This design was run with modified .lib files in place of the original ASAP7 PDK's. Gate delays, capacitances and power were changed (see the excerpt below), so these are not the results of the original ASAP7. The PDK's .lef, .gds and wire RC files are unchanged.

[config.mk]
export PLATFORM = asap7
export DESIGN_NAME = fp_mant_mul_seq
export DESIGN_NICKNAME = d
export VERILOG_FILES = /design/src/rtl/fp_pkg.sv /design/src/rtl/onebit_mul_step.sv /design/src/rtl/fp_mant_mul_seq.sv
export SDC_FILE = /design/constraint.sdc
export NUM_CORES = 1
export LEC_CHECK = 0
export BUFFER_PORTS_ARGS = -buffer_cell BUFx4_ASAP7_75t_R
export CAP_MARGIN = 20
export CORE_ASPECT_RATIO = 0.8
export CORE_MARGIN = 1
export CORE_UTILIZATION = 55
export CORNER = TC
export CTS_CLUSTER_DIAMETER = 50
export DETAILED_ROUTE_END_ITERATION = 6
export PLACE_DENSITY = 0.76
export SYNTH_ARGS = -nofsm -noshare
export SYNTH_HDL_FRONTEND = slang
export SYNTH_HIERARCHICAL = 1
export SYNTH_MINIMUM_KEEP_SIZE = 0
export SYNTH_SLANG_ARGS = --single-unit
export TC_NLDM_LIB_FILES = /design/modified/asap7sc7p5t_AO_RVT_TT_nldm_211120.lib /design/modified/asap7sc7p5t_INVBUF_RVT_TT_nldm_220122.lib /design/modified/asap7sc7p5t_OA_RVT_TT_nldm_211120.lib /design/modified/asap7sc7p5t_SIMPLE_RVT_TT_nldm_211120.lib /design/modified/asap7sc7p5t_SEQ_RVT_TT_nldm_220123.lib
[constraint.sdc]
# times in ps, capacitances in fF
create_clock -name in_clk -period 1862 [get_ports in_clk]
set_input_delay 372.4 -clock in_clk [delete_from_list [all_inputs] [get_ports in_clk]]
set_output_delay 372.4 -clock in_clk [all_outputs]
set_load 10 [all_outputs]
[src/rtl/fp_pkg.sv]
// Shared definitions for the floating-point mantissa datapaths: default
// mantissa width, derived product width and the sequencer state encoding.
package fp_pkg;

    // Mantissa width including the hidden bit.
    localparam int MANT_W_DEF = 24;

    // Full double-width product of two mantissas.
    localparam int PROD_W_DEF = 2 * MANT_W_DEF;

    // Sequencer states shared by the one-bit-per-cycle mantissa units.
    typedef enum logic [1:0] {
        IDLE = 2'd0,
        CALC = 2'd1,
        DONE = 2'd2
    } state_e;

endpackage : fp_pkg

[src/rtl/onebit_mul_step.sv]
// One radix-2 shift-add multiplication step: conditionally add the
// multiplicand into the upper accumulator half, then shift the whole
// {carry, acc_hi, p_lo} word right by one bit.
module onebit_mul_step
    import fp_pkg::*;
#(
    parameter int MANT_W = MANT_W_DEF
) (
    input  logic [MANT_W-1:0] i_multiplicand,
    input  logic [MANT_W-1:0] i_acc_hi,
    input  logic [MANT_W-1:0] i_p_lo,
    output logic [MANT_W-1:0] o_acc_hi,
    output logic [MANT_W-1:0] o_p_lo
);

    logic [MANT_W-1:0] w_addend;
    logic [MANT_W:0]   w_sum;

    // Add-then-shift; the carry out of the add becomes the new MSB.
    always_comb begin
        w_addend = {MANT_W{1'b0}};
        if (i_p_lo[0]) begin
            w_addend = i_multiplicand;
        end else begin
            w_addend = {MANT_W{1'b0}};
        end
        w_sum    = {1'b0, i_acc_hi} + {1'b0, w_addend};
        o_acc_hi = w_sum[MANT_W:1];
        o_p_lo   = {w_sum[0], i_p_lo[MANT_W-1:1]};
    end

endmodule : onebit_mul_step

[src/rtl/fp_mant_mul_seq.sv]
// Sequential radix-2 mantissa multiplier. Retires one multiplier bit per
// cycle, then publishes the raw product together with a normalised
// mantissa and guard/round/sticky bits for the rounder.
module fp_mant_mul_seq
    import fp_pkg::*;
#(
    parameter int MANT_W = MANT_W_DEF
) (
    input  logic                  in_clk,
    input  logic                  in_rst,
    input  logic                  in_start,
    input  logic [MANT_W-1:0]     in_multiplicand,
    input  logic [MANT_W-1:0]     in_multiplier,
    output logic                  out_busy,
    output logic                  out_done,
    output logic [2*MANT_W-1:0]   out_product,
    output logic [MANT_W-1:0]     out_mant,
    output logic                  out_norm,
    output logic                  out_guard,
    output logic                  out_round,
    output logic                  out_sticky
);

    localparam int PROD_W = 2 * MANT_W;
    localparam int CNT_W  = $clog2(MANT_W + 1);
    localparam logic [CNT_W-1:0] LAST_STEP = CNT_W'(MANT_W - 1);

    state_e              r_state;
    state_e              w_state_nxt;
    logic                w_load;
    logic                w_step;
    logic                w_last;

    logic [MANT_W-1:0]   r_a;
    logic [MANT_W-1:0]   r_acc;
    logic [MANT_W-1:0]   r_plo;
    logic [CNT_W-1:0]    r_cnt;
    logic [MANT_W-1:0]   w_acc_nxt;
    logic [MANT_W-1:0]   w_plo_nxt;
    logic [PROD_W-1:0]   w_prod_nxt;

    logic [MANT_W-1:0]   w_mant;
    logic                w_norm;
    logic                w_guard;
    logic                w_round;
    logic                w_sticky;

    logic                r_busy;
    logic                r_done;
    logic [PROD_W-1:0]   r_product;
    logic [MANT_W-1:0]   r_mant;
    logic                r_norm;
    logic                r_guard;
    logic                r_round;
    logic                r_sticky;

    onebit_mul_step #(
        .MANT_W         (MANT_W)
    ) u_step (
        .i_multiplicand (r_a),
        .i_acc_hi       (r_acc),
        .i_p_lo         (r_plo),
        .o_acc_hi       (w_acc_nxt),
        .o_p_lo         (w_plo_nxt)
    );

    // Sequencer state register.
    always_ff @(posedge in_clk) begin
        if (in_rst) begin
            r_state <= IDLE;
        end else begin
            r_state <= w_state_nxt;
        end
    end

    // Next-state and datapath control; start is only looked at in IDLE.
    always_comb begin
        w_state_nxt = r_state;
        w_load      = 1'b0;
        w_step      = 1'b0;
        w_last      = 1'b0;
        case (r_state)
            IDLE: begin
                if (in_start) begin
                    w_load      = 1'b1;
                    w_state_nxt = CALC;
                end else begin
                    w_state_nxt = IDLE;
                end
            end
            CALC: begin
                w_step = 1'b1;
                if (r_cnt == LAST_STEP) begin
                    w_last      = 1'b1;
                    w_state_nxt = DONE;
                end else begin
                    w_state_nxt = CALC;
                end
            end
            DONE: begin
                w_state_nxt = IDLE;
            end
            default: begin
                w_state_nxt = IDLE;
            end
        endcase
    end

    // Operand capture, accumulator/multiplier shift register and step counter.
    always_ff @(posedge in_clk) begin
        if (in_rst) begin
            r_a   <= {MANT_W{1'b0}};
            r_acc <= {MANT_W{1'b0}};
            r_plo <= {MANT_W{1'b0}};
            r_cnt <= {CNT_W{1'b0}};
        end else if (w_load) begin
            r_a   <= in_multiplicand;
            r_acc <= {MANT_W{1'b0}};
            r_plo <= in_multiplier;
            r_cnt <= {CNT_W{1'b0}};
        end else if (w_step) begin
            r_acc <= w_acc_nxt;
            r_plo <= w_plo_nxt;
            r_cnt <= r_cnt + CNT_W'(1);
        end else begin
            r_a   <= r_a;
            r_acc <= r_acc;
            r_plo <= r_plo;
            r_cnt <= r_cnt;
        end
    end

    // Normalise the product produced by the final step: pick the mantissa
    // window by the product MSB and collect the bits below it.
    always_comb begin
        w_prod_nxt = {w_acc_nxt, w_plo_nxt};
        w_norm     = 1'b0;
        w_mant     = {MANT_W{1'b0}};
        w_guard    = 1'b0;
        w_round    = 1'b0;
        w_sticky   = 1'b0;
        if (w_prod_nxt[PROD_W-1]) begin
            w_norm   = 1'b1;
            w_mant   = w_prod_nxt[PROD_W-1:MANT_W];
            w_guard  = w_prod_nxt[MANT_W-1];
            w_round  = w_prod_nxt[MANT_W-2];
            w_sticky = |w_prod_nxt[MANT_W-3:0];
        end else begin
            w_norm   = 1'b0;
            w_mant   = w_prod_nxt[PROD_W-2:MANT_W-1];
            w_guard  = w_prod_nxt[MANT_W-2];
            w_round  = w_prod_nxt[MANT_W-3];
            w_sticky = |w_prod_nxt[MANT_W-4:0];
        end
    end

    // Result registers: loaded on the last step so they are valid with done,
    // and held until the next completion or reset.
    always_ff @(posedge in_clk) begin
        if (in_rst) begin
            r_product <= {PROD_W{1'b0}};
            r_mant    <= {MANT_W{1'b0}};
            r_norm    <= 1'b0;
            r_guard   <= 1'b0;
            r_round   <= 1'b0;
            r_sticky  <= 1'b0;
        end else if (w_last) begin
            r_product <= w_prod_nxt;
            r_mant    <= w_mant;
            r_norm    <= w_norm;
            r_guard   <= w_guard;
            r_round   <= w_round;
            r_sticky  <= w_sticky;
        end else begin
            r_product <= r_product;
            r_mant    <= r_mant;
            r_norm    <= r_norm;
            r_guard   <= r_guard;
            r_round   <= r_round;
            r_sticky  <= r_sticky;
        end
    end

    // Status flags: busy follows the next state, done pulses in the DONE cycle.
    always_ff @(posedge in_clk) begin
        if (in_rst) begin
            r_busy <= 1'b0;
            r_done <= 1'b0;
        end else begin
            r_busy <= (w_state_nxt != IDLE);
            r_done <= w_last;
        end
    end

    assign out_busy    = r_busy;
    assign out_done    = r_done;
    assign out_product = r_product;
    assign out_mant    = r_mant;
    assign out_norm    = r_norm;
    assign out_guard   = r_guard;
    assign out_round   = r_round;
    assign out_sticky  = r_sticky;

endmodule : fp_mant_mul_seq

[asap7_excerpts/config.mk]
# From asap7/config.mk (excerpt)
# The design's config.mk overrides what is set with ?=.
export DONT_USE_CELLS          = *x1p*_ASAP7* *xp*_ASAP7*
export DONT_USE_CELLS          += SDF* ICG*
export MIN_ROUTING_LAYER       ?= M2
export MIN_CLK_ROUTING_LAYER   ?= M4
export MAX_ROUTING_LAYER       ?= M7
[asap7_excerpts/tech.lef]
# From asap7/lef/asap7_tech_1x_201209.lef (excerpt)
LAYER M2
  TYPE ROUTING ;
  DIRECTION HORIZONTAL ;
  WIDTH 0.018 ;
  PITCH 0.045 0.036 ;
END M2
LAYER M3
  TYPE ROUTING ;
  DIRECTION VERTICAL ;
  PITCH 0.036 ;
  WIDTH 0.018 ;
END M3
LAYER M4
  TYPE ROUTING ;
  DIRECTION HORIZONTAL ;
  PITCH 0.048 ;
  WIDTH 0.024 ;
END M4
LAYER M5
  TYPE ROUTING ;
  DIRECTION VERTICAL ;
  PITCH 0.048 ;
  WIDTH 0.024 ;
END M5
LAYER M6
  TYPE ROUTING ;
  DIRECTION HORIZONTAL ;
  PITCH 0.064 ;
  WIDTH 0.032 ;
END M6
LAYER M7
  TYPE ROUTING ;
  DIRECTION VERTICAL ;
  PITCH 0.064 ;
  WIDTH 0.032 ;
  TYPE ROUTING ;
  DIRECTION VERTICAL ;
END M7
# From asap7/lef/asap7sc7p5t_28_R_1x_220121a.lef (excerpt)
SITE asap7sc7p5t
  CLASS CORE ;
  SIZE 0.054 BY 0.270 ;
END asap7sc7p5t
[asap7_excerpts/setRC.tcl]
# From asap7/setRC.tcl (excerpt)
# Resistance in kohm and capacitance in fF, per um of wire. Final timing uses extracted values instead.
set_layer_rc -layer M2 -resistance 4.62311E-02 -capacitance 1.84542E-01
set_layer_rc -layer M3 -resistance 3.63251E-02 -capacitance 1.53955E-01
set_layer_rc -layer M4 -resistance 2.03083E-02 -capacitance 1.89434E-01
set_layer_rc -layer M5 -resistance 1.93005E-02 -capacitance 1.71593E-01
set_layer_rc -layer M6 -resistance 1.18619E-02 -capacitance 1.76146E-01
set_layer_rc -layer M7 -resistance 1.25311E-02 -capacitance 1.47030E-01
set_wire_rc -signal -resistance 3.23151E-02 -capacitance 1.73323E-01
set_wire_rc -clock -resistance 5.13971E-02 -capacitance 1.44549E-01
[asap7_excerpts/modified/cells.lib]
/* Modified .lib (not the original ASAP7 values) */
/* Excerpt of the modified library that the flow read. It holds, for a selection of cell families,
   the type with the most instances after synthesis of run 1. It also covers part of the worst setup
   path after synthesis of run 1. Delay tables are given for some arcs of that path, cut to the rows
   and columns near its slews and loads. Of an arc's conditions, only those that set its delay on
   the path are kept. Further tables are examples, with their first few index points only. All files
   have the units and conditions of the first. Other cells, attributes and tables are omitted. */
/* /design/modified/asap7sc7p5t_AO_RVT_TT_nldm_211120.lib (modified) */
library (asap7sc7p5t_AO_RVT_TT_nldm_211120) {
  delay_model : table_lookup;
  capacitive_load_unit (1,ff);
  leakage_power_unit : "1pW";
  time_unit : "1ps";
  voltage_unit : "1V";
  nom_voltage : 0.7;
  lu_table_template (delay_template_7x7_x1) {
    variable_1 : input_net_transition;
    variable_2 : total_output_net_capacitance;
  }
  cell (AO21x1_ASAP7_75t_R) {
    area : 0.08748;
    leakage_power () {
      value : 74.0131;
    }
    pin (Y) {
      direction : output;
      function : "(A1 * A2) + (B)";
      max_capacitance : 46.08;
      timing () {
        related_pin : "B";
        timing_sense : positive_unate;
        timing_type : combinational;
        when : "(!A1 * A2)";
        cell_fall (delay_template_7x7_x1) {
          index_1 ("5, 10, 20");
          index_2 ("0.72, 1.44, 2.88");
          values ( \
            "20.3938, 23.384, 28.5453", \
            "21.6172, 24.6077, 29.7659", \
            "24.1251, 27.0956, 32.2624" \
          );
        }
      }
    }
    pin (A1) {
      direction : input;
      capacitance : 0.656109;
    }
    pin (A2) {
      direction : input;
      capacitance : 0.672624;
    }
    pin (B) {
      direction : input;
      capacitance : 0.67347;
    }
  }
}
/* /design/modified/asap7sc7p5t_INVBUF_RVT_TT_nldm_220122.lib (modified) */
library (asap7sc7p5t_INVBUF_RVT_TT_nldm_211120) {
  lu_table_template (delay_template_7x7_x1) {
    variable_1 : input_net_transition;
    variable_2 : total_output_net_capacitance;
  }
  cell (BUFx2_ASAP7_75t_R) {
    area : 0.0729;
    leakage_power () {
      value : 120.055;
    }
    pin (Y) {
      direction : output;
      function : "A";
      max_capacitance : 92.16;
    }
    pin (A) {
      direction : input;
      capacitance : 0.59305;
    }
  }
  cell (BUFx3_ASAP7_75t_R) {
    area : 0.08748;
    pin (Y) {
      direction : output;
      function : "A";
      max_capacitance : 92.16;
      timing () {
        related_pin : "A";
        timing_sense : positive_unate;
        timing_type : combinational;
        cell_fall (delay_template_7x7_x1) {
          index_1 ("10, 20, 40, 80");
          index_2 ("5.76, 11.52");
          values ( \
            "23.5939, 30.0663", \
            "27.1336, 33.4418", \
            "33.3854, 39.8818", \
            "42.0913, 48.81" \
          );
        }
      }
    }
    pin (A) {
      direction : input;
      capacitance : 0.698845;
    }
  }
  cell (INVx1_ASAP7_75t_R) {
    area : 0.04374;
    leakage_power () {
      value : 39.9039;
    }
    pin (Y) {
      direction : output;
      function : "!A";
      max_capacitance : 46.08;
      timing () {
        related_pin : "A";
        timing_sense : negative_unate;
        timing_type : combinational;
        cell_fall (delay_template_7x7_x1) {
          index_1 ("10, 20, 40");
          index_2 ("2.88, 5.76, 11.52, 23.04");
          values ( \
            "23.8872, 38.8802, 68.8452, 128.899", \
            "29.6267, 44.5922, 74.7024, 134.491", \
            "39.579, 56.4289, 86.3846, 146.075" \
          );
        }
      }
    }
    pin (A) {
      direction : input;
      capacitance : 0.644725;
    }
  }
}
/* /design/modified/asap7sc7p5t_OA_RVT_TT_nldm_211120.lib (modified) */
library (asap7sc7p5t_OA_RVT_TT_nldm_211120) {
  lu_table_template (delay_template_7x7_x1) {
    variable_1 : input_net_transition;
    variable_2 : total_output_net_capacitance;
  }
  power_lut_template (power_template_7x7_x1) {
    variable_1 : input_transition_time;
    variable_2 : total_output_net_capacitance;
  }
  cell (OA211x2_ASAP7_75t_R) {
    area : 0.11664;
    leakage_power () {
      value : 95.0676;
    }
    pin (Y) {
      direction : output;
      function : "(A1 * B * C) + (A2 * B * C)";
      max_capacitance : 92.16;
      internal_power () {
        related_pin : "C";
        when : "(!A1 * A2 * B)";
        rise_power (power_template_7x7_x1) {
          index_1 ("5, 10");
          index_2 ("1.44, 2.88");
          values ( \
            "0.127716, 0.131911", \
            "0.126378, 0.130668" \
          );
        }
      }
    }
    pin (A1) {
      direction : input;
      capacitance : 0.53202;
    }
    pin (A2) {
      direction : input;
      capacitance : 0.56343;
    }
    pin (B) {
      direction : input;
      capacitance : 0.429255;
    }
    pin (C) {
      direction : input;
      capacitance : 0.440855;
    }
  }
  cell (OA31x2_ASAP7_75t_R) {
    area : 0.2187;
    pin (Y) {
      direction : output;
      function : "(A1 * B1) + (A2 * B1) + (A3 * B1)";
      max_capacitance : 92.16;
      timing () {
        related_pin : "B1";
        timing_sense : positive_unate;
        timing_type : combinational;
        when : "(A1 * !A2 * !A3)";
        cell_fall (delay_template_7x7_x1) {
          index_1 ("10, 20");
          index_2 ("2.88, 5.76");
          values ( \
            "31.3191, 37.5552", \
            "34.9778, 41.2179" \
          );
        }
      }
    }
    pin (A1) {
      direction : input;
      capacitance : 0.961114;
    }
    pin (A2) {
      direction : input;
      capacitance : 0.966086;
    }
    pin (A3) {
      direction : input;
      capacitance : 1.15937;
    }
    pin (B1) {
      direction : input;
      capacitance : 0.546962;
    }
  }
}
/* /design/modified/asap7sc7p5t_SIMPLE_RVT_TT_nldm_211120.lib (modified) */
library (asap7sc7p5t_SIMPLE_RVT_TT_nldm_211120) {
  lu_table_template (delay_template_7x7_x1) {
    variable_1 : input_net_transition;
    variable_2 : total_output_net_capacitance;
  }
  power_lut_template (power_template_7x7_x1) {
    variable_1 : input_transition_time;
    variable_2 : total_output_net_capacitance;
  }
  cell (AND2x2_ASAP7_75t_R) {
    area : 0.08748;
    leakage_power () {
      value : 119.829;
    }
    pin (Y) {
      direction : output;
      function : "(A * B)";
      max_capacitance : 92.16;
      timing () {
        related_pin : "A";
        timing_sense : positive_unate;
        timing_type : combinational;
        cell_fall (delay_template_7x7_x1) {
          index_1 ("5, 10, 20");
          index_2 ("1.44, 2.88");
          values ( \
            "31.1874, 36.0733", \
            "33.891, 38.9278", \
            "39.6546, 44.5091" \
          );
        }
      }
    }
    pin (A) {
      direction : input;
      capacitance : 0.700823;
    }
    pin (B) {
      direction : input;
      capacitance : 0.763167;
    }
  }
  cell (FAx1_ASAP7_75t_R) {
    area : 0.20412;
    pin (CON) {
      direction : output;
      function : "(!A * !B) + (!A * !CI) + (!B * !CI)";
      max_capacitance : 46.08;
      timing () {
        related_pin : "B";
        timing_sense : negative_unate;
        timing_type : combinational;
        when : "(A * !CI)";
        cell_fall (delay_template_7x7_x1) {
          index_1 ("40, 80, 160");
          index_2 ("1.44, 2.88, 5.76, 11.52");
          values ( \
            "40.6779, 51.9183, 73.7592, 116.695", \
            "53.2115, 67.7282, 91.6031, 134.702", \
            "69.4487, 89.042, 120.183, 169.39" \
          );
        }
      }
    }
    pin (SN) {
      direction : output;
      function : "(A * B * !CI) + (A * !B * CI) + (!A * B * CI) + (!A * !B * !CI)";
      max_capacitance : 46.08;
    }
    pin (A) {
      direction : input;
      capacitance : 1.77215;
    }
    pin (B) {
      direction : input;
      capacitance : 1.93681;
    }
    pin (CI) {
      direction : input;
      capacitance : 1.44963;
    }
  }
  cell (MAJx2_ASAP7_75t_R) {
    area : 0.13122;
    leakage_power () {
      value : 165.178;
    }
    pin (Y) {
      direction : output;
      function : "(A * B) + (A * C) + (B * C)";
      max_capacitance : 92.16;
    }
    pin (A) {
      direction : input;
      capacitance : 0.579689;
    }
    pin (B) {
      direction : input;
      capacitance : 1.09388;
    }
    pin (C) {
      direction : input;
      capacitance : 0.93024;
    }
  }
  cell (NAND2x1_ASAP7_75t_R) {
    area : 0.08748;
    leakage_power () {
      value : 42.8807;
    }
    pin (Y) {
      direction : output;
      function : "(!A) + (!B)";
      max_capacitance : 46.08;
      timing () {
        related_pin : "A";
        timing_sense : negative_unate;
        timing_type : combinational;
        cell_rise (delay_template_7x7_x1) {
          index_1 ("20, 40");
          index_2 ("0.72, 1.44, 2.88");
          values ( \
            "23.9411, 28.5068, 37.3739", \
            "32.4239, 38.4869, 48.8607" \
          );
        }
      }
    }
    pin (A) {
      direction : input;
      capacitance : 1.45557;
    }
    pin (B) {
      direction : input;
      capacitance : 1.45579;
    }
  }
  cell (NOR2x1_ASAP7_75t_R) {
    area : 0.08748;
    leakage_power () {
      value : 74.6771;
    }
    pin (Y) {
      direction : output;
      function : "(!A * !B)";
      max_capacitance : 46.08;
      timing () {
        related_pin : "A";
        timing_sense : negative_unate;
        timing_type : combinational;
        cell_rise (delay_template_7x7_x1) {
          index_1 ("5, 10");
          index_2 ("0.72, 1.44");
          values ( \
            "9.68598, 12.614", \
            "11.2552, 14.2064" \
          );
        }
      }
    }
    pin (A) {
      direction : input;
      capacitance : 1.4019;
    }
    pin (B) {
      direction : input;
      capacitance : 1.42405;
    }
  }
  cell (OR3x1_ASAP7_75t_R) {
    area : 0.08748;
    leakage_power () {
      value : 45.4418;
    }
    pin (Y) {
      direction : output;
      function : "(A) + (B) + (C)";
      max_capacitance : 46.08;
      timing () {
        related_pin : "C";
        timing_sense : positive_unate;
        timing_type : combinational;
        cell_fall (delay_template_7x7_x1) {
          index_1 ("5, 10, 20");
          index_2 ("0.72, 1.44");
          values ( \
            "26.8422, 30.2743", \
            "27.911, 31.364", \
            "29.916, 33.3641" \
          );
        }
      }
      internal_power () {
        related_pin : "C";
        rise_power (power_template_7x7_x1) {
          index_1 ("5, 10");
          index_2 ("0.72, 1.44, 2.88");
          values ( \
            "0.0975644, 0.101646, 0.105168", \
            "0.0939672, 0.0979733, 0.102134" \
          );
        }
      }
    }
    pin (A) {
      direction : input;
      capacitance : 0.63883;
    }
    pin (B) {
      direction : input;
      capacitance : 0.597307;
    }
    pin (C) {
      direction : input;
      capacitance : 0.597616;
    }
  }
  cell (XNOR2x2_ASAP7_75t_R) {
    area : 0.16038;
    leakage_power () {
      value : 227.076;
    }
    pin (Y) {
      direction : output;
      function : "(A * B) + (!A * !B)";
      max_capacitance : 92.16;
      timing () {
        related_pin : "A";
        timing_sense : positive_unate;
        timing_type : combinational;
        when : "B";
        cell_rise (delay_template_7x7_x1) {
          index_1 ("5, 10");
          index_2 ("1.44, 2.88");
          values ( \
            "25.9192, 30.2934", \
            "27.2858, 31.6594" \
          );
        }
      }
    }
    pin (A) {
      direction : input;
      capacitance : 1.22555;
    }
    pin (B) {
      direction : input;
      capacitance : 1.18484;
    }
  }
}
/* /design/modified/asap7sc7p5t_SEQ_RVT_TT_nldm_220123.lib (modified) */
library (asap7sc7p5t_SEQ_RVT_TT_nldm_220123) {
  lu_table_template (delay_template_7x7) {
    variable_1 : input_net_transition;
    variable_2 : total_output_net_capacitance;
  }
  power_lut_template (passive_power_template_7x1) {
    variable_1 : input_transition_time;
  }
  cell (DFFHQNx1_ASAP7_75t_R) {
    area : 0.2916;
    leakage_power () {
      value : 225.142;
    }
    pin (QN) {
      direction : output;
      function : "IQN";
      max_capacitance : 46.08;
      timing () {
        related_pin : "CLK";
        timing_sense : non_unate;
        timing_type : rising_edge;
        cell_rise (delay_template_7x7) {
          index_1 ("5, 10");
          index_2 ("1.44, 2.88");
          values ( \
            "66.2509, 76.4095", \
            "68.4668, 78.6276" \
          );
        }
      }
    }
    pin (CLK) {
      direction : input;
      capacitance : 0.545946;
      internal_power () {
        when : "(!D * !QN)";
        fall_power (passive_power_template_7x1) {
          index_1 ("5, 10, 20");
          values ( \
            "0.332825, 0.330835, 0.327413" \
          );
        }
      }
    }
    pin (D) {
      direction : input;
      capacitance : 0.642645;
    }
    ff (IQN,IQNN) {
      clocked_on : "CLK";
      next_state : "!D";
    }
  }
}
(results with the modified .lib)
After elaboration in Yosys (flattened, before gate mapping)
Index checks and enable logic that the tools add are counted.

word-level totals
  register bits after elaboration = 157
  input port bits = 51
  output and inout port bits = 78
  logic and storage cells = 39

operators by class
  add/sub/neg operators = 2
  equal/unequal tests = 2
  multiplexer cells = 16
  reduce and logical (&&, ||, !) cells = 6

operators by type and width
  operator                                       number
  two-way mux 24 bit                             4
  adder 24 x 24 -> 25 bit                        1
  OR reduction 22 bit                            1
  OR reduction 21 bit                            1
  two-way mux 1 bit                              10
  adder 5 x 1 -> 5 bit, second input constant    1
  == test 5 bit, second input constant           1
  case mux 2 bit (2 select lines)                1
  nonzero test 2 bit                             2
  == test 2 x 1 -> 1 bit, second input constant  1
  logical NOT 2 bit                              1
  two-way mux 2 bit                              1
  OR reduction 2 bit                             1

Depth between registers and ports, before layout
Gate-level depths: netlist of run 1.

  depth in word-level cells = 4
  gate-level depth with buffers = 21

Hierarchy
The synthesis of run 1 kept the hierarchy.

modules (own cells, without submodules)
  module           instances  cells an instance  area an instance (µm²)
  fp_mant_mul_seq  1          796                100.617
  onebit_mul_step  1          374                39.862

Worst setup path before layout of run 1
OpenSTA, ideal clock, no wires.

  path type = register -> register
  from = register r_plo[0]
  to = register r_mant[21] (netlist: out_mant[21])
  setup time = 8.9 ps
  arrival = 804.4 ps
  required time = 1853.1 ps
  path slack = 1048.7 ps
  stages on the path, launching flop included = 22
  clock period less this slack = 813.3 ps
  cell sequence = DFFHQNx1 -> INVx1 -> BUFx12f -> BUFx12f -> BUFx2 -> BUFx3 -> BUFx2 -> NAND2x1 -> FAx1 -> AND3x1 -> AO221x1 -> OA31x2 -> OA211x2 -> OR3x1 -> AO221x1 -> AO221x1 -> BUFx2 -> BUFx3 -> AND2x2 -> AO21x1 -> OR3x1 -> OA211x2

on the way
  word-level cells in the longest chain between the ends = 3

RTL lines
  element                  line                    text
  from (decl)              fp_mant_mul_seq.sv:36   logic [MANT_W-1:0] r_plo;
  from (signal assigned)   fp_mant_mul_seq.sv:114  r_plo <= {MANT_W{1'b0}};
  from (signal assigned)   fp_mant_mul_seq.sv:119  r_plo <= in_multiplier;
  from (signal assigned)   fp_mant_mul_seq.sv:123  r_plo <= w_plo_nxt;
  two-way mux 24 bit       onebit_mul_step.sv:22   if (i_p_lo[0]) begin
  adder 24 x 24 -> 25 bit  onebit_mul_step.sv:27   w_sum = {1'b0, i_acc_hi} + {1'b0, w_addend};
  net w_acc_nxt[23]        fp_mant_mul_seq.sv:38   logic [MANT_W-1:0] w_acc_nxt;
  two-way mux 24 bit       fp_mant_mul_seq.sv:142  if (w_prod_nxt[PROD_W-1]) begin
  to (signal assigned)     fp_mant_mul_seq.sv:162  r_mant <= {MANT_W{1'b0}};
  to (signal assigned)     fp_mant_mul_seq.sv:169  r_mant <= w_mant;
  to (signal assigned)     fp_mant_mul_seq.sv:176  r_mant <= r_mant;
  to (decl)                fp_mant_mul_seq.sv:51   logic [MANT_W-1:0] r_mant;

The timed path passes the listed nets, and every way through them passes these cells.
A chain may end at the register's enable or synchronous reset.

Final worst setup path of run 1
  from = register r_plo[0]
  to = register r_mant[5] (netlist: out_mant[5])

The elaborated chain is that of the path after synthesis.

The excerpt's cells in the synthesized netlist of run 1
cells by type
  cell              number  area of all instances (µm²)
  INVx1             183     8.004
  DFFHQNx1          155     45.198
  OA211x2           154     17.963
  OR3x1             133     11.635
  BUFx2             89      6.488
  AND2x2            68      5.949
  AO21x1            51      4.461
  XNOR2x2           39      6.255
  BUFx3             26      2.274
  NAND2x1           21      1.837
  NOR2x1            7       0.612
  MAJx2             5       0.656
  OA31x2            3       0.656
  FAx1              1       0.204
  other types (33)  235     28.285
  all cells         1170    140.478

Cell delays on the worst setup path before layout of run 1
OpenSTA, ideal clock, no wires.

start of the path
  path type = register -> register
  launch clock arrival = 0.0 ps

arc by arc
  cell      timing arc  edge in and out  input slew (ps)  fanout  output load (fF)  arc delay (ps)
  DFFHQNx1  CLK to QN   rise to rise     0.0              2       2.10              68.7
  INVx1     A to Y      rise to fall     39.0             5       6.00              57.1
  BUFx12f   A to Y      fall to fall     74.0             10      13.07             36.6
  BUFx12f   A to Y      fall to fall     15.1             10      9.78              20.9
  BUFx2     A to Y      fall to fall     10.8             10      5.86              28.1
  BUFx3     A to Y      fall to fall     23.2             10      6.54              29.0
  BUFx2     A to Y      fall to fall     18.8             10      8.40              35.0
  NAND2x1   A to Y      fall to rise     31.4             1       1.94              37.5
  FAx1      B to CON    rise to fall     42.8             4       3.49              57.6
  AND3x1    C to Y      fall to fall     77.1             1       0.57              50.5
  AO221x1   C to Y      fall to fall     14.8             2       1.76              36.0
  OA31x2    B1 to Y     fall to fall     18.7             3       2.88              34.5
  OA211x2   A1 to Y     fall to fall     17.8             2       1.18              33.0
  OR3x1     A to Y      fall to fall     14.3             1       0.61              26.4
  AO221x1   B1 to Y     fall to fall     10.8             2       2.47              35.5
  AO221x1   A1 to Y     fall to fall     23.2             3       1.83              37.1
  BUFx2     A to Y      fall to fall     19.6             10      6.83              32.7
  BUFx3     A to Y      fall to fall     26.4             10      6.72              30.2
  AND2x2    A to Y      fall to fall     19.3             1       0.67              36.6
  AO21x1    B to Y      fall to fall     12.4             1       0.60              21.7
  OR3x1     C to Y      fall to fall     9.2              1       0.42              26.3
  OA211x2   B to Y      fall to fall     9.9              1       0.64              33.5

at the end point
  arrival = 804.4 ps
  required time = 1853.1 ps
  path slack = 1048.7 ps

(results with the modified .lib)
==> results of run 1 <==
-- power by group --
group / total, mW / internal, mW / switching (mW)
clock network: 0.0959 / 0.0448 / 0.0511
logic: 0.0410 / 0.0159 / 0.0251
registers: 0.0625 / 0.0600 / 0.00241
-- per-stage QoR --
step           cells  hold WS, ps  worst slack (ps)  instance area, sq um  util (%)
2_1_floorplan   1170         70.2              1049                   140         -
3_3_place_gp    1286         72.1               999                   147      58.7
3_5_place_dp    1286         74.6               984                   147      58.7
4_1_cts         1318         75.3               988                   154      61.5
5_1_grt         1318         79.3               943                   154      61.5
6_report        1318         76.1               971                   154      61.5
-- state kept, by name, indices dropped and copies added (netlist names), 2 cells and up --
register     cells
out_mant        24
out_product     48
r_a             24
r_acc           24
r_cnt            5
r_plo           24
r_state          2
-- cell type report --
class / instances / share of cell area (%)
Multi-Input combinational cell: 701 / 49.4
Inverter: 187 / 5.42
Timing Repair Buffer: 139 / 9.11
Sequential cell: 155 / 29.4
Tap cell: 104 / 1.97
Clock inverter: 12 / 1.87
Clock buffer: 20 / 2.83
-- per-layer routing --
| metal | global-route usage (%) | wire length, um |
|---|---|---|
| M7 | 0 | 0 |
| M6 | 0 | 0 |
| M5 | 2.90 | 97 |
| M4 | 2.58 | 301 |
| M3 | 19.6 | 1290 |
| M2 | 27.6 | 1200 |
-- cell families after synthesis --
logic type / Yosys count / synth area share (%)
flip-flops: 155 / 32.2
AND/OR/NAND/NOR: 335 / 21.9
adder cells (fa/ha/maj): 6 / 0.612
buffers and inverters: 314 / 13.6
XOR/XNOR: 61 / 7.01
AO/OA/AOI/OAI: 299 / 24.7
-- placed cells by master (no fill, tap or decap), drive strengths merged, types with 22 or more instances in the layout --
cell / Yosys / routed
INV: 187 / 192
OA211: 154 / 154
OR2: 32 / 32
OA21: 32 / 32
NAND2: 22 / 22
OAI21: 25 / 25
AND2: 71 / 71
OR3: 135 / 135
AO21: 51 / 51
AND3: 36 / 36
DFFHQN: 155 / 155
XNOR2: 43 / 43
BUF: 127 / 159
-- worst max-delay path, stage by stage (launching register included) --
cell	delay, ps
DFFHQNx1	89
INVx4	84
AND2x2	90
NAND2x1	32
FAx1	62
AND3x1	56
AO221x1	38
OA31x2	37
OA211x2	34
OR3x1	28
AO221x1	37
AO221x1	33
BUFx3	43
INVx2	111
AO21x1	34
OR3x1	16
OA211x2	26
-- path summary, 6_finish.rpt --
| kind | startpoint | endpoint | slack (ps) | cells after the start |
|---|---|---|---|---|
| worst max-delay path | r_plo[0]$_SDFFE_PP0P_ | out_mant[5]$_SDFFE_PP0P_ | 971 | 16 |
| worst min-delay path | r_plo[22]$_SDFFE_PP0P_ | r_plo[22]$_SDFFE_PP0P_ | 76 | 1 |
| worst max register to register | r_plo[0]$_SDFFE_PP0P_ | out_mant[5]$_SDFFE_PP0P_ | 971 | 16 |
| worst min register to register | r_plo[22]$_SDFFE_PP0P_ | r_plo[22]$_SDFFE_PP0P_ | 76 | 1 |
==> results.md, run 1 <==
- List of most frequent post-synthesis cells: 183 x INVx1, 155 x DFFHQNx1, 154 x OA211x2
- Total global routing overflow: 0
- Worst-Margin Slew: around 230 ps
- Critical Path RT: 1931 ps
- Die ar.: around 320 sq um
- Register Area: about 45 sq um
- CTS H-Tree Depth: 4
- Tcrit/Tclk final: 47.8%
- LEAKAGE: around 120 nW
- Final WL: a little under 3000 um
- Max rail drop VDD: just under 0.8 mV
- Main flop type after synthesis: DFFHQNx1
- GRT Overall Usage: between 10% and 20%
- Synth Instances: 1170
- Worst-path maximum fanout: 38
- Average cell area after synthesis: 0.120 sq um
- Ys async rst share: 0%
- Row cnt: 52
- Area of the multi-input gates: about 76 sq um
- Ant. Diodes: 0
- Synth area leaders: DFFHQNx1 32%, OA211x2 13%, OR3x1 8.3%
- F_max: 1.12 GHz
- Routed vias: approximately 10000
- Synth Net Count: approximately 1200
- Crit path kind: reg -> reg
- Tmin final: around 890 ps
- Die Height: between 15 and 20 um
- DRC: 0
- Starting DRT DRC Count: between 300 and 400
- Status: complete, no violations
- Synth area leader: DFFHQNx1
- Clk root buf: BUFx4
- TritonCTS Buffers: 17
- Max cap viols: 0
- Placer Congestion: slightly below 0.6
- Most frequent cell after synthesis: INVx1
- Max transition margin: 28.1%
- Vias in the first global route: between 9000 and 10000
- Top cell type's share of synthesized area: approximately 32%
- Share of cells above drive strength 1: 44.7%
- Nets@finish: between 1000 and 1500
- Clock Sink Count: between 150 and 200
- PortBufs: 128
- Initial core utilization: roughly 56%
- Skew final: ~8.3 ps
- Yosys warning total: 33
- Pin count of the biggest net entering global routing: 80
- First-pass GRT wire length: ~4500 um
- Post-CTS Setup Repair Bufs: 0
- Yosys reg bits: 155
- CTS tree: built
- Clk Latency, worst-skew pair: 88 ps
- TritonRoute pass-1 iters: 4
- Fin. max-slew vios: 0
- Crit path DAT: 960 ps
- Overall Power: between 150 and 200 uW
- Synth-to-layout area growth: 9.61%
- Filler cells: between 1000 and 1500
- Final hold violation count: 0
- Post-detail-place hpwl: roughly 2000 um
- Die width: around 20 um
- Post-cts resize count: 0
- Max Buffers Root-to-Sink: 2
- Setup TNS: 0 ps
- Sequential fraction of the synthesis area: 32.2%
- Setup-failing EPs final: 0
- Post-route ant nets: 0
- Total core area: approximately 250 sq um
- Post-synthesis cell type count: 47
- Startpoint types: register
- Pwr Density: about 1300 nW/um^2
- I/O Pins: between 100 and 150
- Hold-fix buffers at CTS: 0
- Unrepaired setup endpoints after global routing: false
- Syn Std Cell Area: about 140 sq um
- WL/cell: 2.19 um
- Worst Hold Class: reg -> reg
- Crit end category: register
- Clock-pin slew on the worst setup and hold paths: 19 ps
- Vias per inst: 7.81
(Power assumes the default switching activity.)
==> inputs of run 2 (changes only) <==
==> constraint.sdc (replaced) <==
# times in ps, capacitances in fF
create_clock -name in_clk -period 875 [get_ports in_clk]
set_input_delay 175 -clock in_clk [delete_from_list [all_inputs] [get_ports in_clk]]
set_output_delay 175 -clock in_clk [all_outputs]
set_load 10 [all_outputs]
(results with the modified .lib)
==> run 2 against run 1 <==
Effect of this change:
- non-clock buffer count increased by 2
- critical path type unchanged
- wire length increased by 3.0%
- clock-buffer cell count unchanged
- utilization increased by 0.070 points
- maximum frequency increased by 9.6%
- cell count increased by 0.15%
- first-iteration DRC count decreased by 5.7%
- largest cell class unchanged
- sequential power increased by 110%
- combinational power increased by 120%
- die area unchanged
- power increased by 110%
- hold slack got worse by 3.4 ps
==> results.md, run 2 (synthesis gave the netlist of run 1 again) <==
- Status: complete, no violations
- Clk Latency, worst-skew pair: 89 ps (about the same)
- M2 wire length: 1230 um (+2.8%)
- WL/cell: 2.25 um (+2.9%)
- Crit end category: register
- Nets@finish: 1255 (+0.16%)
- Routed vias: 10615 (+3.1%)
- Hold slack final: 72.7 ps (-3.44 ps)
- Starting DRT DRC Count: 349 (-5.7%)
- Reg2reg start: r_plo[0]$_SDFFE_PP0P_
- Hold path depth: 1 (unchanged)
- Buf+Inv Stages, Crit Path: 3 (unchanged)
- Die ar.: 324 sq um (unchanged)
- Share of cells above drive strength 1: 44.8% (+0.091 points)
- Slack of the critical path: 62.5 ps (-909 ps)
- Hold-fix buffers at CTS: 0 (unchanged)
- Clock-pin slew on the worst setup and hold paths: 19 ps (about the same)
- Commonest cells after routing, fill and taps aside: 180 x INVx1, 154 x OA211x2, 154 x DFFHQNx1
- PortBufs: 128 (unchanged)
- Post-cts resize count: 0 (unchanged)
- CTS tree: built
- Unrepaired setup endpoints after global routing: false
- Worst-path maximum fanout: 75 (+97%)
- CTS H-Tree Depth: 4 (unchanged)
- Number of flip-flops in the largest register: 48 (unchanged)
- Worst-path cell chain: INVx4, BUFx6f, AND2x2, XNOR2x2, AND2x2, OA211x2, AO221x1, AO221x1, INVx2, AO21x1, OR3x1, OA211x2
- M3 WL: 1330 um (+3.3%)
- Crit path DAT: 889 ps (-71 ps)
- Vias per inst: 8.04 (+2.9%)
- Total core area: 250 sq um (unchanged)
- Critical register-to-register path endpoint: out_mant[8]$_SDFFE_PP0P_
- Commonest non-fill, non-tap cell in the layout: INVx1
- DRC: 0 (unchanged)
- Clock Sink Count: 155 (unchanged)
- Fin. max-slew vios: 0 (unchanged)
- Final WL: 2970 um (+3.0%)
- Post-CTS Setup Repair Bufs: 0 (unchanged)
- Max cap viols: 0 (unchanged)
- Die width: 19.9 um (unchanged)
- Vias in the first global route: 9152 (+0.16%)
- Row cnt: 52 (unchanged)
- Filler cells: 1333 (+1.6%)
- Pwr Density: 2760 nW/um^2 (+110%)
- I/O Pins: 129 (unchanged)
- Crit-path slowest cell: INVx2
- Crit path max-delay family: compound AO/OA/AOI/OAI gates
- Reg2Reg Depth: 12 (-4)
- Setup TNS: 0 ps (unchanged)
- First-pass GRT wire length: 4620 um (+1.7%)
- Tmin final: 812 ps (-78.4 ps)
- Placer Congestion: 0.573 (-3.2%)
- M4 routed WL: 328 um (+9.0%)
- Final hold violation count: 0 (unchanged)
- F_max: 1.23 GHz (+9.6%)
- Startpoint types: register
- TritonRoute pass-1 iters: 4 (unchanged)
- Clk root buf: BUFx4
- Synth-to-layout area growth: 9.74%
- R2R Setup Slk: 63 ps (-909 ps)
- CP max stage delay: 124 ps (+13 ps)
- Worst Hold Class: reg -> reg
- Overall Power: 425 uW (+110%)
- Register Area: 45.2 sq um (unchanged)
- Initial core utilization: 56.1% (unchanged)
- Max Buffers Root-to-Sink: 2 (unchanged)
- LEAKAGE: 125 nW (+0.20%)
- Crit path kind: reg -> reg
- Pin count of the biggest net entering global routing: 80 (unchanged)
- Ant. Diodes: 0 (unchanged)
- Post-detail-place hpwl: 1970 um (-0.89%)
- Tcrit/Tclk final: 92.9% (+45 points)
- Max rail drop VDD: 1.49 mV (+88%)
- Max transition margin: 25.7% (-2.4 points)
- Total global routing overflow: 0 (unchanged)
- Post-layout util: 61.6% (+0.070 points)
- Setup-failing EPs final: 0 (unchanged)
- TritonCTS Buffers: 17 (unchanged)
- Post-route ant nets: 0 (unchanged)
- Worst-Margin Slew: 238 ps (+7.70 ps)
- Place WS: 82.2 ps (-902 ps)
- Skew final: 8.82 ps (+0.522 ps)
- Critical Path RT: 952 ps (-979 ps)
- Worst Hold End: r_plo[22]$_SDFFE_PP0P_
- HP Start: r_plo[22]$_SDFFE_PP0P_
- GRT Overall Usage: 11.0% (+0.22 points)
- Area of the multi-input gates: 76.1 sq um (unchanged)
- Die Height: 16.3 um (unchanged)
==> run 2: changes by cell type in the layout (fill, tap and decap cells not counted), sizes merged <==
cell  previous run  this run
BUF            159       161
==> run 2: routing by layer <==
layer  vias to the layer above  global-route usage, %
M3                         722                   20.0
M4                         104                   2.75
M2                        5764                   28.4
M5                           2                   2.62
M6                           0                      0
M7                           -                      0
M1                        4023                      -
==> run 2: through the flow <==
step,cell area (sq um),std cells
6_report,154,1320
5_1_grt,154,1320
4_1_cts,154,1320
3_5_place_dp,147,1288
3_3_place_gp,147,1288
2_1_floorplan,140,1170
==> run 2: cell type report <==
cell class / instances / area share (%)
clock buffer: 20 / 2.80
clock inverter: 12 / 1.85
inverter: 187 / 5.41
multi-input combinational: 701 / 49.4
sequential: 155 / 29.3
tap: 104 / 1.97
timing repair buffer: 141 / 9.25
==> run 2: worst reg2reg max path: cells and delay by family (launching register included) <==
family | cells | stage delay, ps
simple gates | 3 | 237
flops | 1 | 88
compound gates | 5 | 245
buf+inv | 3 | 188
xor+xnor | 1 | 44
==> run 2: report_power, final <==
part           switching (mW)  internal, mW  total (mW)
combinational          0.0546        0.0340      0.0886
sequential            0.00443         0.128       0.132
clock                   0.110        0.0943       0.204
==> run 2: how the worst max path moves through the flow <==
| stage | start | endpoint | slack [ps] | cells past startpoint |
|---|---|---|---|---|
| finish | r_plo[0]$_SDFFE_PP0P_ | out_mant[8]$_SDFFE_PP0P_ | 63 | 12 |
| global route | r_plo[0]$_SDFFE_PP0P_ | out_mant[8]$_SDFFE_PP0P_ | 48 | 15 |
| floorplan | r_plo[0]$_SDFFE_PP0P_ | out_mant[21]$_SDFFE_PP0P_ | 62 | 21 |
| detailed placement | r_plo[0]$_SDFFE_PP0P_ | out_mant[4]$_SDFFE_PP0P_ | 82 | 15 |
| global placement | r_plo[0]$_SDFFE_PP0P_ | out_mant[5]$_SDFFE_PP0P_ | 99 | 15 |
| CTS | r_plo[0]$_SDFFE_PP0P_ | out_mant[8]$_SDFFE_PP0P_ | 77 | 15 |
==> inputs of run 3 (changes only) <==
--- a/config.mk
+++ b/config.mk
@@ -13,6 +13,7 @@
 export CORNER = TC
 export CTS_CLUSTER_DIAMETER = 50
 export DETAILED_ROUTE_END_ITERATION = 6
+export GPL_ROUTABILITY_DRIVEN = 0
 export PLACE_DENSITY = 0.76
 export SYNTH_ARGS = -nofsm -noshare
 export SYNTH_HDL_FRONTEND = slang
==> constraint.sdc (replaced) <==
# times in ps, capacitances in fF
create_clock -name in_clk -period 750 [get_ports in_clk]
set_input_delay 150 -clock in_clk [delete_from_list [all_inputs] [get_ports in_clk]]
set_output_delay 150 -clock in_clk [all_outputs]
set_load 10 [all_outputs]
(results with the modified .lib)
==> run 3 against run 2 <==
Effect of this change:
- critical path depth grew 2
- global-route usage barely moved
- via count is 1.5% lower
- cell area rose by 0.49%
- critical path type unchanged
==> results.md, run 3 (synthesis gave the netlist of run 1 again) <==
- Status: complete, no violations
- Total core area: 250 sq um (unchanged)
- Startpoint types: register
- Worst-Margin Slew: 208 ps (-30.2 ps)
- Clock Sink Count: 155 (unchanged)
- Worst Hold Class: reg -> reg
- TritonRoute pass-1 iters: 4 (unchanged)
- Die width: 19.9 um (unchanged)
- Setup-failing EPs final: 0 (unchanged)
- Post-layout util: 61.9% (+0.30 points)
- GRT Overall Usage: 11.0% (about the same)
- Tmin final: 728 ps (-84.3 ps)
- Final WL: 2920 um (-1.6%)
- Initial core utilization: 56.1% (unchanged)
- Synth-to-layout area growth: 10.3%
- Tcrit/Tclk final: 97.1% (+4.2 points)
- Fin cells: 1322 (+0.15%)
- Max cap viols: 0 (unchanged)
- Post-cts resize count: 0 (unchanged)
- Die Height: 16.3 um (unchanged)
- Dpl cells: 1290 (+0.16%)
- Clk root buf: BUFx4
- Ant. Diodes: 0 (unchanged)
- Total global routing overflow: 0 (unchanged)
- Clk Latency, worst-skew pair: 87 ps (-2 ps)
- Unrepaired setup endpoints after global routing: false
- Post-detail-place hpwl: 1990 um (+0.60%)
- I/O Pins: 129 (unchanged)
- WL/cell: 2.21 um (-1.8%)
- Hold-fix buffers at CTS: 0 (unchanged)
- Routed vias: 10461 (-1.5%)
- Max Buffers Root-to-Sink: 2 (unchanged)
- Post-route ant nets: 0 (unchanged)
- Skew final: 7.30 ps (-1.52 ps)
- F_max: 1.37 GHz (+12%)
- Die ar.: 324 sq um (unchanged)
- CTS tree: built
- Max transition margin: 35.1% (+9.4 points)
- Number of flip-flops in the largest register: 48 (unchanged)
- Clock-pin slew on the worst setup and hold paths: 19 ps (about the same)
- Setup TNS: 0 ps (unchanged)
- Starting DRT DRC Count: 261 (-25%)
- DRC: 0 (unchanged)
- Vias per inst: 7.91 (-1.6%)
- Worst-path maximum fanout: 75 (unchanged)
- Pwr Density: 3270 nW/um^2 (+18%)
- PortBufs: 128 (unchanged)
- Crit end category: register
- LEAKAGE: 126 nW (+1.1%)
- First-pass GRT wire length: 4640 um (+0.41%)
- Share of cells above drive strength 1: 45.0% (+0.17 points)
- Crit path kind: reg -> reg
- TritonCTS Buffers: 17 (unchanged)
- Max rail drop VDD: 1.95 mV (+31%)
- Post-CTS Setup Repair Bufs: 0 (unchanged)
- Commonest cells after routing, fill and taps aside: 180 x INVx1, 154 x OA211x2, 154 x DFFHQNx1
- Final hold violation count: 0 (unchanged)
- Fin. max-slew vios: 0 (unchanged)
- Nets@finish: 1257 (+0.16%)
- Row cnt: 52 (unchanged)
- Overall Power: 506 uW (+19%)
- Commonest non-fill, non-tap cell in the layout: INVx1
- Pin count of the biggest net entering global routing: 80 (unchanged)
- CTS H-Tree Depth: 4 (unchanged)
- Critical Path RT: 827 ps (-125 ps)
- Vias in the first global route: 9127 (-0.27%)
- Crit path DAT: 805 ps (-84 ps)
run 3: cell count changes in the layout (fill, tap and decap cells not counted), sizes merged:
cell,change
INV,-1
BUF,+3
run 3: path summary, 6_finish.rpt:
kind | startpoint | endpoint | slack, ps | cells after the start
worst max-delay path | r_plo[0]$_SDFFE_PP0P_ | out_sticky$_SDFFE_PP0P_ | 22 | 14
worst min-delay path | r_plo[22]$_SDFFE_PP0P_ | r_plo[22]$_SDFFE_PP0P_ | 73 | 1
worst max register to register | r_plo[0]$_SDFFE_PP0P_ | out_sticky$_SDFFE_PP0P_ | 22 | 14
worst min register to register | r_plo[22]$_SDFFE_PP0P_ | r_plo[22]$_SDFFE_PP0P_ | 73 | 1
run 3: per-layer routing:
metal | vias up | routed length (um) | track usage, %
M7 | - | 0 | 0
M4 | 90 | 344 | 3.20
M6 | 0 | 0 | 0
M5 | 0 | 77 | 2.39
M3 | 682 | 1340 | 20.1
M1 | 4029 | - | -
M2 | 5660 | 1160 | 28.1
run 3: critical path: stages, from the launching register on:
cell,delay [ps]
DFFHQNx1,89
INVx4,32
BUFx6f,40
AND2x4,87
AND3x1,37
OR3x2,42
AND2x2,40
OA211x2,31
AO221x1,37
AO221x1,41
BUFx3,36
AND2x2,49
OR4x1,36
OR3x1,30
OA221x2,32
run 3: final cells by class:
| type | instances | area (sq um) |
|---|---|---|
| Fill cell | 1332 | 95.3 |
| Multi-Input combinational cell | 701 | 76.2 |
| Sequential cell | 155 | 45.2 |
| Timing Repair Buffer | 143 | 14.6 |
| Inverter | 187 | 8.34 |
| Clock buffer | 21 | 4.75 |
| Tap cell | 104 | 3.03 |
| Clock inverter | 11 | 2.83 |
run 3: power breakdown:
part           leakage (nW)  total [mW]  switching (mW)  internal (mW)
Combinational          84.8       0.103          0.0633         0.0396
Clock                  7.85       0.248           0.128          0.121
Sequential             33.8       0.155         0.00545          0.149
Total                   126       0.506           0.196          0.309
run 3: through the flow:
stage / cell area (sq um) / hold slack [ps] / setup slack, ps
6_report: 155 / 73.3 / 21.8
5_1_grt: 155 / 76.7 / 7.34
4_1_cts: 155 / 73.1 / 30.1
3_5_place_dp: 147 / 72.5 / 39.6
3_3_place_gp: 147 / 72.2 / 44.7
2_1_floorplan: 141 / 70.2 / 5.51
